File: src/rtl/pool_pkg.sv
// Shared types and sizing helpers for the 2x2 pooling sequencer.
//   state_e  : sequencer states (IDLE, RD, LAST, WR, DONE)
//   MODE_*   : pooling mode encodings carried on mode_i
//   out_size : side length of the pooled map (floor(img/2))
//   acc_w    : accumulator width, two guard bits for a sum of four pixels
package pool_pkg;

  typedef enum logic [2:0] {
    IDLE,
    RD,
    LAST,
    WR,
    DONE
  } state_e;

  localparam logic MODE_AVG = 1'b0;
  localparam logic MODE_MAX = 1'b1;

  function automatic int out_size(input int img);
    return img / 2;
  endfunction

  function automatic int acc_w(input int data_w);
    return data_w + 2;
  endfunction

endpackage

File: src/rtl/pool_acc.sv
// Time-multiplexed accumulator / max comparator, one pixel per enabled cycle.
// Ports:
//   clk_i, rst_i : clock, async active-high reset
//   init_i       : current din_i is the first pixel of a window (loads acc)
//   en_i         : din_i is valid this cycle, update the accumulator
//   mode_i       : MODE_AVG sums, MODE_MAX keeps the signed maximum
//   din_i        : signed pixel
//   result_o     : pooled value including the pixel on din_i this cycle
module pool_acc
  import pool_pkg::*;
#(
  parameter int DATA_W = 16
) (
  input  logic                     clk_i,
  input  logic                     rst_i,
  input  logic                     init_i,
  input  logic                     en_i,
  input  logic                     mode_i,
  input  logic signed [DATA_W-1:0] din_i,
  output logic signed [DATA_W-1:0] result_o
);

  localparam int ACC_W = acc_w(DATA_W);

  logic signed [ACC_W-1:0] acc_q;
  logic signed [ACC_W-1:0] acc_d;
  logic signed [ACC_W-1:0] din_ext;

  assign din_ext = {{(ACC_W-DATA_W){din_i[DATA_W-1]}}, din_i};

  always_comb begin
    acc_d = acc_q;
    if (init_i) begin
      acc_d = din_ext;
    end else if (mode_i == MODE_MAX) begin
      if (din_ext > acc_q) acc_d = din_ext;
    end else begin
      acc_d = acc_q + din_ext;
    end
  end

  // Result looks through to acc_d so the last pixel can be folded in and
  // registered by the caller in the same cycle. Bits [ACC_W-1:2] are the
  // arithmetic >>>2 truncated to DATA_W (floor division by 4).
  assign result_o = (mode_i == MODE_MAX) ? acc_d[DATA_W-1:0] : acc_d[ACC_W-1:2];

  always_ff @(posedge clk_i or posedge rst_i) begin
    if (rst_i) begin
      acc_q <= '0;
    end else if (en_i) begin
      acc_q <= acc_d;
    end
  end

endmodule

File: src/rtl/pool2x2_sequencer.sv
// 2x2 stride-2 pooling sequencer over a row-major IMG_SIZE x IMG_SIZE map.
// Reads one pixel per cycle, writes one pooled value per 6-cycle window.
// Ports:
//   clk_i, rst_i         : clock, async active-high reset
//   start_i, mode_i      : run request (IDLE only), 0 = average / 1 = max
//   busy_o, done_o       : run in progress, one-cycle end-of-run pulse
//   rd_en_o, rd_addr_o   : pixel read strobe/address, data returns 1 cycle later
//   rd_data_i            : pixel read data
//   wr_en_o, wr_addr_o,
//   wr_data_o            : pooled result write port
module pool2x2_sequencer
  import pool_pkg::*;
#(
  parameter int DATA_W   = 16,
  parameter int IMG_SIZE = 28,
  parameter int ADDR_W   = 10
) (
  input  logic              clk_i,
  input  logic              rst_i,
  input  logic              start_i,
  input  logic              mode_i,
  output logic              busy_o,
  output logic              done_o,
  output logic              rd_en_o,
  output logic [ADDR_W-1:0] rd_addr_o,
  input  logic [DATA_W-1:0] rd_data_i,
  output logic              wr_en_o,
  output logic [ADDR_W-1:0] wr_addr_o,
  output logic [DATA_W-1:0] wr_data_o
);

  localparam int OUT_SIZE = out_size(IMG_SIZE);
  localparam logic [ADDR_W-1:0] IMG_A    = ADDR_W'(IMG_SIZE);
  localparam logic [ADDR_W-1:0] OUT_A    = ADDR_W'(OUT_SIZE);
  localparam logic [ADDR_W-1:0] OUT_LAST = ADDR_W'(OUT_SIZE - 1);
  localparam logic [ADDR_W-1:0] A_ONE    = ADDR_W'(1);

  if (IMG_SIZE < 2) begin : g_bad_img
    $error("pool2x2_sequencer: IMG_SIZE must be at least 2");
  end
  if ((64'd1 << ADDR_W) < 64'(IMG_SIZE * IMG_SIZE)) begin : g_bad_addr
    $error("pool2x2_sequencer: ADDR_W too narrow for IMG_SIZE^2");
  end

  state_e              state_q;
  logic [1:0]          k_q;
  logic [ADDR_W-1:0]   orow_q, ocol_q;
  logic [ADDR_W-1:0]   orow_d, ocol_d;
  logic                mode_q;
  logic                last_win;
  logic                acc_init, acc_en;
  logic [DATA_W-1:0]   acc_result;

  // Pixel k of window (orow, ocol): row = 2*orow + k[1], col = 2*ocol + k[0].
  function automatic logic [ADDR_W-1:0] pix_addr(input logic [ADDR_W-1:0] orow,
                                                 input logic [ADDR_W-1:0] ocol,
                                                 input logic [1:0]        k);
    logic [ADDR_W-1:0] row, col;
    row = {orow[ADDR_W-2:0], k[1]};
    col = {ocol[ADDR_W-2:0], k[0]};
    return row * IMG_A + col;
  endfunction

  assign last_win = (orow_q == OUT_LAST) && (ocol_q == OUT_LAST);

  always_comb begin
    ocol_d = ocol_q + A_ONE;
    orow_d = orow_q;
    if (ocol_q == OUT_LAST) begin
      ocol_d = '0;
      orow_d = orow_q + A_ONE;
    end
  end

  // Data for read k arrives while k+1 is being issued (or in LAST for k3).
  assign acc_init = (state_q == RD) && (k_q == 2'd1);
  assign acc_en   = ((state_q == RD) && (k_q != 2'd0)) || (state_q == LAST);

  pool_acc #(.DATA_W(DATA_W)) u_acc (
    .clk_i    (clk_i),
    .rst_i    (rst_i),
    .init_i   (acc_init),
    .en_i     (acc_en),
    .mode_i   (mode_q),
    .din_i    (rd_data_i),
    .result_o (acc_result)
  );

  always_ff @(posedge clk_i or posedge rst_i) begin
    if (rst_i) begin
      state_q   <= IDLE;
      k_q       <= '0;
      orow_q    <= '0;
      ocol_q    <= '0;
      mode_q    <= MODE_AVG;
      busy_o    <= 1'b0;
      done_o    <= 1'b0;
      rd_en_o   <= 1'b0;
      rd_addr_o <= '0;
      wr_en_o   <= 1'b0;
      wr_addr_o <= '0;
      wr_data_o <= '0;
    end else begin
      done_o  <= 1'b0;
      wr_en_o <= 1'b0;
      case (state_q)
        IDLE: begin
          if (start_i) begin
            state_q   <= RD;
            busy_o    <= 1'b1;
            mode_q    <= mode_i;
            orow_q    <= '0;
            ocol_q    <= '0;
            k_q       <= '0;
            rd_en_o   <= 1'b1;
            rd_addr_o <= '0;
          end
        end
        RD: begin
          if (k_q == 2'd3) begin
            state_q <= LAST;
            rd_en_o <= 1'b0;
          end else begin
            k_q       <= k_q + 2'd1;
            rd_addr_o <= pix_addr(orow_q, ocol_q, k_q + 2'd1);
          end
        end
        LAST: begin
          state_q   <= WR;
          wr_en_o   <= 1'b1;
          wr_addr_o <= orow_q * OUT_A + ocol_q;
          wr_data_o <= acc_result;
        end
        WR: begin
          if (last_win) begin
            state_q <= DONE;
            busy_o  <= 1'b0;
            done_o  <= 1'b1;
          end else begin
            state_q   <= RD;
            orow_q    <= orow_d;
            ocol_q    <= ocol_d;
            k_q       <= '0;
            rd_en_o   <= 1'b1;
            rd_addr_o <= pix_addr(orow_d, ocol_d, 2'd0);
          end
        end
        DONE: begin
          state_q <= IDLE;
        end
        default: begin
          state_q <= IDLE;
        end
      endcase
    end
  end

endmodule

File: config.mk
export PLATFORM = asap7
export DESIGN_NAME = pool2x2_sequencer
export DESIGN_NICKNAME = d
export VERILOG_FILES = /design/src/rtl/pool_pkg.sv /design/src/rtl/pool_acc.sv /design/src/rtl/pool2x2_sequencer.sv
export SDC_FILE = /design/constraint.sdc
export NUM_CORES = 1
export LEC_CHECK = 0
export ABC_AREA = 1
export BUFFER_PORTS_ARGS = -buffer_cell BUFx2_ASAP7_75t_R
export CAP_MARGIN = 20
export CORE_MARGIN = 1
export CORE_UTILIZATION = 30
export CORNER = BC
export DETAILED_ROUTE_END_ITERATION = 8
export GPL_ROUTABILITY_DRIVEN = 0
export HOLD_SLACK_MARGIN = 8.0
export PLACE_DENSITY_LB_ADDON = 0.15
export REMOVE_ABC_BUFFERS = 1
export SLEW_MARGIN = 30
export SYNTH_ARGS = -nofsm -noshare
export SYNTH_HDL_FRONTEND = slang
export SYNTH_SLANG_ARGS = --single-unit
File: constraint.sdc
# times in ps, capacitances in fF
create_clock -name clk_i -period 846 [get_ports clk_i]
set_input_delay 169.2 -clock clk_i [delete_from_list [all_inputs] [get_ports clk_i]]
set_output_delay 169.2 -clock clk_i [all_outputs]
set_load 2 [all_outputs]
After elaboration in Yosys (flattened, before gate mapping)
Cells that the tools add are included.

operators by class
  add/sub/neg operators = 7
  multiply operators = 3
  divide/modulo/power cells = 0
  order comparisons = 1
  eq/ne operators = 13
  shift operators = 0
  mux-type cells = 31
  bitwise operators = 0
  reduce and logical (&&, ||, !) cells = 15

operator list
  cell                                                                  number
  10-bit 2-to-1 mux                                                     7
  18-bit 2-to-1 mux                                                     3
  10-bit one-hot mux with 2 select lines                                2
  10-bit adder                                                          3
  10-bit one-hot mux with 3 select lines                                1
  10-bit by 1-bit adder with 10-bit output (second input constant)      2
  10-bit by 4-bit == test with 1-bit output (second input constant)     2
  18-bit by 16-bit adder with 18-bit output                             1
  16-bit by 18-bit > comparator with 1-bit output                       1
  16-bit 2-to-1 mux                                                     1
  3-bit one-hot mux with 4 select lines                                 1
  4-bit AND reduction                                                   3
  10-bit by 3-bit multiplier with 8-bit output (second input constant)  1
  10-bit by 3-bit multiplier with 9-bit output (second input constant)  1
  2-bit inequality test (second input constant)                         5
  9-bit by 3-bit multiplier with 7-bit output (second input constant)   1
  3-bit 2-to-1 mux                                                      3
  1-bit 2-to-1 mux                                                      7
  3-bit by 2-bit == test with 1-bit output (second input constant)      2
  2-bit 2-to-1 mux                                                      3
  2-bit one-hot mux with 3 select lines                                 1
  3-bit AND reduction                                                   2
  2-bit AND reduction                                                   2
  2-bit nonzero test                                                    2
  other kinds (11)                                                      13

storage, ports and cells
  register bits after elaboration = 84
  latch bits = 0
  bits in writable memories = 0
  ROM bits = 0
  input bits = 20
  output and inout bits = 40
  word-level logic and storage cells = 84
  memories = 0

Depth between registers and ports, before layout
Gate-level depths: netlist (run 1).

  word-level depth = 6
  depth in mapped cells = 25

Modules after synthesis
From an unflattened synthesis (run 1), not the netlist that was laid out.

second synthesis, totals
  cells, all modules = 1077
  area, all modules = 129.835 sq um

by module, submodules not included
  module             times used  cells each  area each (sq um)  seq. area each (sq um)
  pool2x2_sequencer  1           529         71.136             24.640
  pool_acc           1           548         58.699             6.823

Worst setup path before layout (run 1)
No wires, ideal clock.

  path type = flip-flop to flip-flop
  from = register ocol_q[8]
  to = register rd_addr_o[9]
  library setup time = 15.0 ps
  arrival = 448.0 ps
  data required time = 831.0 ps
  setup slack = 383.0 ps
  cell stages (with the launch flop) = 26
  buffers on the path = 0
  period minus slack after synthesis = 463.0 ps
  cell sequence = DFFASRHQNx1 -> AND2x4 -> AND3x1 -> NAND2x1 -> NOR2x2 -> NOR2x1 -> AOI21x1 -> INVx1 -> NAND2x1 -> NAND2x1 -> XOR2x2 -> OAI22x1 -> FAx1 -> INVx1 -> FAx1 -> INVx1 -> FAx1 -> INVx1 -> FAx1 -> XNOR2x2 -> XOR2x2 -> XOR2x2 -> INVx1 -> OAI21x1 -> NAND2x1 -> AOI21x1

between the ends
  cells in the longest elaborated chain, start to end = 6

ends and longest elaborated chain
  what                                         line                                              source
  start, declared                              pool2x2_sequencer.sv:47                           logic [ADDR_W-1:0] orow_q, ocol_q;
  start signal, assigned                       pool2x2_sequencer.sv:142                          ocol_q <= ocol_d;
  10-bit by 4-bit == test with 1-bit output    pool2x2_sequencer.sv:64, pool2x2_sequencer.sv:69
  10-bit 2-to-1 mux                            pool2x2_sequencer.sv:69                           if (ocol_q == OUT_LAST) begin
  9-bit by 3-bit multiplier with 7-bit output  pool2x2_sequencer.sv:61                           return row * IMG_A + col;
  10-bit adder                                 pool2x2_sequencer.sv:61
  10-bit 2-to-1 mux                            pool2x2_sequencer.sv:135                          if (last_win) begin
  10-bit one-hot mux with 3 select lines       pool2x2_sequencer.sv:106                          case (state_q)
  end signal, assigned                         pool2x2_sequencer.sv:125                          rd_addr_o <= pix_addr(orow_q, ocol_q, k_q + 2'd1);
  end signal, assigned                         pool2x2_sequencer.sv:145                          rd_addr_o <= pix_addr(orow_d, ocol_d, 2'd0);
  end, declared                                pool2x2_sequencer.sv:25                           output logic [ADDR_W-1:0] rd_addr_o,

Several ways; a longest one is shown, not always the timed one. The select of a mux whose other input is x is not followed.
A chain may end at the register's enable or synchronous reset.

Final worst setup path (run 1)
Same ends and word-level chain as after synthesis.

==> results of run 1 <==
[final cells by class]
cell class	instances	area (sq um)	share of cell area, %
Timing Repair Buffer	62	4.56	3.67
Tap cell	142	4.14	3.33
Multi-Input combinational cell	633	71.3	57.4
Clock inverter	6	0.510	0.411
Inverter	174	7.70	6.20
Clock buffer	9	0.919	0.740
Tie cell	83	3.63	2.92
Sequential cell	83	31.5	25.3
[power by group through the flow]
stage          Clock [W]  Sequential, W  Combinational (W)
5_1_grt        0.0000944       0.000285           0.000958
3_5_place_dp           0       0.000284           0.000913
6_report       0.0000878       0.000279           0.000908
3_3_place_gp           0       0.000284           0.000915
4_1_cts        0.0000898       0.000280           0.000917
2_1_floorplan          0       0.000283           0.000778
[cell families (layout without fill, tap and decap cells)]
logic type | Yosys count | in the layout | synth area share [%]
AOI/OAI and AO/OA | 272 | 272 | 26.0
and+or+nand+nor | 256 | 256 | 21.2
buffers and inverters | 207 | 251 | 9.22
DFF | 83 | 83 | 27.8
xor gates and xnor gates | 70 | 70 | 9.94
adders and majority gates | 35 | 35 | 5.79
other | 1 | 83 | 0.0386
[layer usage]
metal / vias up / track usage [%] / share of wire [%]
M7: - / 0 / 0
M6: 0 / 0 / 0
M5: 0 / 1.18 / 1.5
M4: 54 / 1.27 / 4.3
M3: 262 / 14.7 / 51
M2: 4681 / 17.0 / 43
M1: 3060 / - / -
[registers in the layout (all words and copies together), names as in the netlist]
| name | cells |
|---|---|
| ocol_q | 10 |
| done_o | 1 |
| rd_addr_o | 9 |
| u_acc.acc_q | 18 |
| wr_en_o | 1 |
| rd_en_o | 1 |
| k_q | 2 |
| busy_o | 1 |
| mode_q | 1 |
| wr_data_o | 16 |
| wr_addr_o | 10 |
| state_q | 3 |
| orow_q | 10 |
[worst paths after layout]
kind | startpoint | end | slack, ps | cells past startpoint
worst max-delay path | ocol_q[8] | rd_addr_o[9] | 361 | 25
worst min-delay path | busy_o | busy_o | 40 | 1
worst max register to register | ocol_q[8] | rd_addr_o[9] | 361 | 25
worst min register to register | busy_o | busy_o | 40 | 1
max in group asynchronous | rst_i | u_acc.acc_q[14] | 609 | 3
min in group asynchronous | rst_i | wr_en_o | 138 | 2
[critical path, cell delays in order (launching register included)]
cell	delay, ps
DFFASRHQNx1	67
AND2x4	23
AND3x1	20
NAND2x1	10
NOR2x2	16
NOR2x1	12
AOI21x1	21
INVx1	15
NAND2x1	18
NAND2x1	9
XOR2x2	29
OAI22x1	12
FAx1	17
INVx1	12
FAx1	17
INVx1	12
FAx1	17
INVx1	12
FAx1	19
XNOR2x2	29
XOR2x2	24
XOR2x2	26
INVx1	8
OAI21x1	7
NAND2x1	8
AOI21x1	9
[through the flow]
step,power (W),worst slack [ps],std cells,hold WS [ps],cell area [sq um]
finish,0.00128,361,1192,40.2,124
global route,0.00134,341,1192,41.2,124
CTS,0.00129,361,1192,40.4,124
detailed placement,0.00120,363,1177,39.8,123
global placement,0.00120,364,1177,39.5,123
floorplan,0.00106,383,973,38.1,114
[cell usage in the layout (no fill, tap or decap), types with 3 or more instances in the layout]
cell,instances
AND2x2,53
AND2x4,5
AND3x1,26
AND5x1,3
AO21x1,86
AO22x1,4
AO32x1,16
AOI21x1,55
AOI22x1,5
BUFx2,59
BUFx3,3
BUFx4,9
DFFASRHQNx1,83
FAx1,27
INVx1,169
INVx2,4
INVx3,4
MAJx2,8
NAND2x1,62
NAND3x1,3
NOR2x1,78
NOR2x2,9
NOR3x1,3
OA21x2,25
OAI21x1,65
OAI22x1,8
OR2x2,3
TIEHIx1,83
XNOR2x2,18
XOR2x2,50
==> flow_summary.toml, run 1 <==
[finish]
drive_gt1_share_pct = 25.0
nNetsFinal = 1093
n_antenna_cell = 0
syn_to_final_growth_pct = 9.70
final_util_pct = 33.4
final.fill_count = 1959

[timing]
tightest_slew_ps = 164
slew_headroom_pct = 48.9
rsz0062_at_grt = "no"
tns_ps = 0
finalSetupViolCount = 0
fin_crit_ps = 485
worst_clock_skew_ps = 4.07
period_share_pct = 57.3
slew_viol_final = 0
finalHoldViolations = 0
fmax_mhz = 2060

[place]
port_buffers = 59
dpl.hpwl_um = 2060

[floorplanning]
die_area_sq_um = 459
die_x_um = 21.4
die_h_um = 21.4
rows = 71
coreArea_sq_um = 372
initial_core_util_pct = 30.5
ioPinCount = 60

[clock_tree]
cts_buffers = 9
ctsHoldBuffers = 0
root_buffer = "BUFx4"
insertion_delay_ps = 51
htree_levels = 3
cts_tree = "built"
cts_resized = 0
post-cts-setup-buffers = 0
cts.path.max_buffers = 2
clkTransAtPathRegs_ps = 20
clock-sinks = 83

[synthesis]
synth_seq_cells = 83
synth_area_leader_cell = "DFFASRHQNx1"
synthArstFlopShare_pct = 100
synth_cells = 924
synth.distinct_cells = 43
ys.flop_type = "DFFASRHQNx1"
ys_seq_area_share_pct = 27.8
ys.warnings.count = 1
yosysMostFrequentCell = "INVx1"
avgSynthCellArea_sq_um = 0.123
synthTopCellsByCount = "INVx1 (170), AO21x1 (86), DFFASRHQNx1 (83)"
yosysTopAreaCellShare_pct = 27.8
synth_area_leaders = "DFFASRHQNx1 (28%), XOR2x2 (7.1%), OAI21x1 (6.7%)"
netlist_area_sq_um = 113

[pwr]
sw_frac_of_total_pct = 49.9
power_density_mw_per_mm2 = 10300
leakagePower_nw = 69.1
share_comb_of_total_power_pct = 71.2
switchingPower_w = 0.000637
pwr-share-clk_pct = 6.9
max-vdd-ir-drop_mv = 2.64
intPower_w = 0.000639
seq_power_share_pct = 21.9

[critical_path]
critPathLaunchType = "register"
crit_arrival_ps = 523
cp-end-kind = "register"
critical_path_class = "register to register"
worstPathMaxFanout = 7
critPathRequiredTime_ps = 884

[detailed_routing]
dr_wl_m4_um = 114
viasPerCell = 6.76
first_iter_violations = 146
wl_per_cell_um = 2.21
m2_length_um = 1150
wl_m3_um = 1340
firstDrtPassIters = 4
wirelength_um = 2640
postRouteAntennaNets = 0
dr_total_vias = 8057
drcViolationCount = 0

[global_routing]
grt.overflow.total = 0
track_usage_pct = 7.06
grt_first_pass_wirelength_um = 4100
grt_max_degree = 51
first_global_vias = 7618

[outcome]
status = "completed"

[run]
maxCapViolations = 0

[hold_path]
hp-class = "register to register"
Note: power is estimated with default switching activity, not from simulation.
==> inputs of run 2 (changes only) <==
clock period = 450 ps   (was 846 ps; I/O delays follow)
==> flow_summary.toml, run 2 (same netlist as run 1, synthesis figures left out) <==
[outcome]
status = "completed"

[global_routing]
first_global_vias = 7601
grt_max_degree = 46
track_usage_pct = 7.20
grt_first_pass_wirelength_um = 4140
grt.overflow.total = 0

[detailed_routing]
dr_total_vias = 8142
viasPerCell = 6.61
firstDrtPassIters = 3
first_iter_violations = 127
wirelength_um = 2690
wl_per_cell_um = 2.18
drcViolationCount = 0
postRouteAntennaNets = 0

[clock_tree]
cts_buffers = 9
clkTransAtPathRegs_ps = 23
ctsHoldBuffers = 0
insertion_delay_ps = 51
clock-sinks = 83
cts_tree = "built"
root_buffer = "BUFx4"
cts.path.max_buffers = 2
htree_levels = 3

[hold_path]
holdPathStages = 1
min_from = "busy_o"
hp-class = "register to register"

[run]
maxCapViolations = 0

[timing]
finalHoldViolations = 0
worst_clock_skew_ps = 4.58
slew_viol_final = 0
finalSetupViolCount = 0
tns_ps = 0
rsz0062_at_grt = "yes"
slew_headroom_pct = 44.3
fmax_mhz = 2250
tightest_slew_ps = 178
period_share_pct = 98.8
fin_crit_ps = 444

[pwr]
seq_power_share_pct = 20.6
intPower_w = 0.00124
power_density_mw_per_mm2 = 19100
share_comb_of_total_power_pct = 72.0
max-vdd-ir-drop_mv = 4.21
sw_frac_of_total_pct = 49.2
switchingPower_w = 0.00120
leakagePower_nw = 74.2
pwr-share-clk_pct = 7.4

[critical_path]
crit_arrival_ps = 480
worstReg2RegEnd = "rd_addr_o[9]"
critical_path_class = "register to register"
reg2reg_depth = 24
cp-end-kind = "register"
r2r-start = "ocol_q[9]"
rrSetupSlack_ps = 6
critPathCapture = "rd_addr_o[9]"
crit_path_start = "ocol_q[9]"
critPathLaunchType = "register"
worstPathMaxFanout = 5
critPathRequiredTime_ps = 486

[finish]
nNetsFinal = 1132
syn_to_final_growth_pct = 13.0
final_common_cell = "INVx1"
n_antenna_cell = 0
largest_reg_flops = 18
final_cell_mix = "INVx1 (167), AO21x1 (86), DFFASRHQNx1 (83), TIEHIx1 (83), NOR2x1 (78)"
fin_area_sq_um = 128
largest-register = "u_acc.acc_q"
drive_gt1_share_pct = 28.0
top_regs = "u_acc.acc_q (18), wr_data_o (16)"

[place]
port_buffers = 59
post_dp_cell_area_sq_um = 126
dpl.hpwl_um = 2120

[floorplanning]
die_x_um = 21.4
ioPinCount = 60
rows = 71
die_area_sq_um = 459
initial_core_util_pct = 30.5
die_h_um = 21.4
coreArea_sq_um = 372
run 2: how the worst min path moves through the flow:
stage / endpoint / slack (ps)
finish: busy_o / 40
global route: busy_o / 42
CTS: busy_o / 41
detailed placement: busy_o / 40
global placement: busy_o / 39
floorplan: busy_o / 38
run 2: what timing repair did:
item,in CTS,in global routing
pin swaps,12,6
resized for setup,2,2
setup endpoints to repair,1,1
endpoints found under the hold margin,0,0
setup buffers,1,0
run 2: layout make-up:
type / count / area [sq um]
Tie cell: 83 / 3.63
Clock inverter: 5 / 0.423
Timing Repair Buffer: 101 / 8.03
Multi-Input combinational cell: 633 / 71.4
Sequential cell: 83 / 31.5
Fill cell: 1920 / 244
Tap cell: 142 / 4.14
Inverter: 174 / 7.73
Clock buffer: 11 / 1.22
run 2: layer usage:
metal  vias up  global-route usage, %  wire [um]
M7           -                      0          0
M6           0                      0          0
M5           0                   1.15         40
M4          53                   1.17        109
M3         243                   15.3       1360
M2        4708                   17.2       1170
M1        3138                      -          -
run 2: power groups by stage:
stage / Sequential, W / Combinational (W) / Clock [W]
2_1_floorplan: 0.000532 / 0.00146 / 0
3_3_place_gp: 0.000513 / 0.00177 / 0
3_5_place_dp: 0.000513 / 0.00177 / 0
4_1_cts: 0.000505 / 0.00178 / 0.000185
5_1_grt: 0.000513 / 0.00186 / 0.000193
6_report: 0.000504 / 0.00176 / 0.000180
run 2: stage by stage:
step           std cells  hold slack, ps  util [%]  total power [W]  worst slack, ps
3_5_place_dp        1215            40.2      33.9          0.00228             5.02
5_1_grt             1232            42.3      34.4          0.00256            -10.1
3_3_place_gp        1215            39.4      33.9          0.00229             7.72
6_report            1232            40.4      34.4          0.00245             5.58
2_1_floorplan        973            38.1         -          0.00199            -13.3
4_1_cts             1232            40.8      34.4          0.00247            0.431
run 2: worst max-delay path, stage by stage, from the launching register on:
cell and delay [ps]:
DFFASRHQNx1 48, AND2x4 19, AND3x1 12, NAND2x1 14, NOR2x2 15, XOR2x2 30, AND2x4 16, INVx2 5
NAND2x1 7, XOR2x2 27, OAI22x1 11, FAx1 17, INVx1 15, FAx1 19, INVx1 12, FAx1 17
INVx1 14, FAx1 21, XNOR2x2 29, XOR2x2 24, XOR2x2 26, INVx2 6, OAI21x1 6, NAND2x1 8
AOI21x1 9
==> inputs of run 3 (changes only) <==
CELL_PAD_IN_SITES_DETAIL_PLACEMENT = 0   (was unset)
CELL_PAD_IN_SITES_GLOBAL_PLACEMENT = 1   (was unset)
CTS_BUF_LIST = BUFx16f_ASAP7_75t_R   (was unset)
==> flow_summary.toml, run 3 (same netlist as run 1, synthesis figures left out) <==
[outcome]
status = "completed"

[detailed_routing]
first_iter_violations = 162
wirelength_um = 2690
m2_length_um = 1140
wl_m3_um = 1410
firstDrtPassIters = 3
drcViolationCount = 0
dr_wl_m4_um = 88
viasPerCell = 6.63
dr_total_vias = 8174
wl_per_cell_um = 2.18
postRouteAntennaNets = 0
routed.top_layer = "M5"

[run]
maxCapViolations = 0

[floorplanning]
coreArea_sq_um = 372
die_h_um = 21.4
rows = 71
ioPinCount = 60
die_area_sq_um = 459
die_x_um = 21.4
initial_core_util_pct = 30.5

[finish]
final_util_pct = 34.9
largest_reg_flops = 18
drive_gt1_share_pct = 27.9
nNetsFinal = 1133
n_antenna_cell = 0
seqCellArea_sq_um = 31.5
final_common_cell = "INVx1"
top_regs = "u_acc.acc_q (18), wr_data_o (16)"
final_cell_mix = "INVx1 (167), AO21x1 (86), DFFASRHQNx1 (83), TIEHIx1 (83), NOR2x1 (78)"
final.fill_count = 1904
multi_input_area_sq_um = 71.3
fin_area_sq_um = 130
largest-register = "u_acc.acc_q"
syn_to_final_growth_pct = 14.6

[critical_path]
worstPathMaxFanout = 5
critPathRequiredTime_ps = 476
crit_arrival_ps = 468
critical_path_class = "register to register"
r2r-start = "ocol_q[8]"
critPathLaunchType = "register"
reg2reg_depth = 24
worstReg2RegEnd = "rd_addr_o[9]"
cp-end-kind = "register"
rrSetupSlack_ps = 8

[timing]
tightest_slew_ps = 196
worst_clock_skew_ps = 3.83
finalSetupViolCount = 0
slew_viol_final = 0
finalHoldViolations = 0
period_share_pct = 98.2
tns_ps = 0
fmax_mhz = 2260
fin_crit_ps = 442
fin_ws_ps = 8.14
rsz0062_at_grt = "yes"
slew_headroom_pct = 38.9

[pwr]
max-vdd-ir-drop_mv = 4.51
share_comb_of_total_power_pct = 68.2
leakagePower_nw = 76.2
intPower_w = 0.00136
power_density_mw_per_mm2 = 19900
power_w = 0.00258
switchingPower_w = 0.00122
pwr-share-clk_pct = 12.1
sw_frac_of_total_pct = 47.3
seq_power_share_pct = 19.7

[clock_tree]
clock-sinks = 83
root_buffer = "BUFx16f"
cts_tree = "built"
insertion_delay_ps = 40
cts_buffers = 9
htree_levels = 3
clkTransAtPathRegs_ps = 10
ctsHoldBuffers = 0
cts.path.max_buffers = 2

[global_routing]
track_usage_pct = 7.23
grt_max_degree = 56
first_global_vias = 7595
grt.overflow.total = 0
grt_first_pass_wirelength_um = 4140

[place]
dpl.hpwl_um = 2110
post_dp_cell_area_sq_um = 126
port_buffers = 59
dpl_worst_slack_ps = 6.84

[hold_path]
hp-class = "register to register"
holdPathStages = 1
min_from = "busy_o"
holdPathEnd = "busy_o"
[run 3: cell count changes in the layout (fill, tap and decap cells not counted)]
| cell | before | now |
|---|---|---|
| BUFx16f | 0 | 9 |
| BUFx4 | 9 | 0 |
| INVx2 | 6 | 8 |
| INVx3 | 3 | 5 |
| INVx4 | 2 | 0 |
| AND3x1 | 25 | 26 |
| AND3x2 | 1 | 0 |
| BUFx12 | 1 | 0 |
| BUFx2 | 60 | 59 |
| BUFx3 | 41 | 42 |
| INVx5 | 1 | 0 |
[run 3: layout make-up]
class                   instances  share of cell area [%]
multi-input cells             633                    55.0
flip-flops and latches         83                    24.3
repair buffers                102                    6.26
inverters                     174                    5.96
well taps                     142                    3.19
tie cells                      83                    2.80
clock buffers                   9                    2.23
clock inverters                 6                   0.315
[run 3: per-stage QoR]
step / cells / hold slack [ps]
after global routing: 1232 / 43.2
after detailed placement: 1214 / 42.3
after CTS: 1229 / 42.6
after global placement: 1214 / 42.4
final: 1232 / 41.3
after floorplan: 973 / 38.1
[run 3: worst max-delay path by stage]
stage	startpoint	endpoint	slack (ps)	cells after the start
2_1_floorplan	ocol_q[8]	rd_addr_o[9]	-13	25
3_3_place_gp	ocol_q[9]	rd_addr_o[9]	9	19
3_5_place_dp	ocol_q[9]	rd_addr_o[9]	7	24
4_1_cts	ocol_q[9]	rd_addr_o[9]	5	24
5_1_grt	ocol_q[8]	rd_addr_o[9]	-9	24
6_report	ocol_q[8]	rd_addr_o[9]	8	24
[run 3: timing repair]
action,4_1_cts,5_1_grt
setup endpoints to repair,0,1
setup buffers,0,3
resized for setup,0,3
[run 3: layer usage]
metal	GRT usage [%]	vias to the layer above
M6	0	0
M4	1.01	58
M1	-	3142
M3	15.6	254
M7	0	-
M5	1.50	0
M2	16.8	4720
[run 3: critical path, stage by stage (launching register included)]
cell and delay (ps):
DFFASRHQNx1 44, AND2x4 18, AND3x1 18, NAND2x1 10
NOR2x2 14, XOR2x2 33, AND2x4 17, INVx2 5
NAND2x1 8, XOR2x2 28, OAI22x1 12, FAx1 18
INVx1 13, FAx1 18, INVx1 13, FAx1 17
INVx1 13, FAx1 19, XNOR2x2 28, XOR2x2 24
XOR2x2 27, INVx2 6, OAI21x1 6, NAND2x1 8
AOI21x1 9
[run 3: power by group through the flow]
stage | clock network, W | registers, W | logic, W
detailed placement | 0 | 0.000514 | 0.00176
finish | 0.000311 | 0.000508 | 0.00176
global placement | 0 | 0.000514 | 0.00177
CTS | 0.000316 | 0.000510 | 0.00177
global route | 0.000325 | 0.000516 | 0.00185
floorplan | 0 | 0.000532 | 0.00146
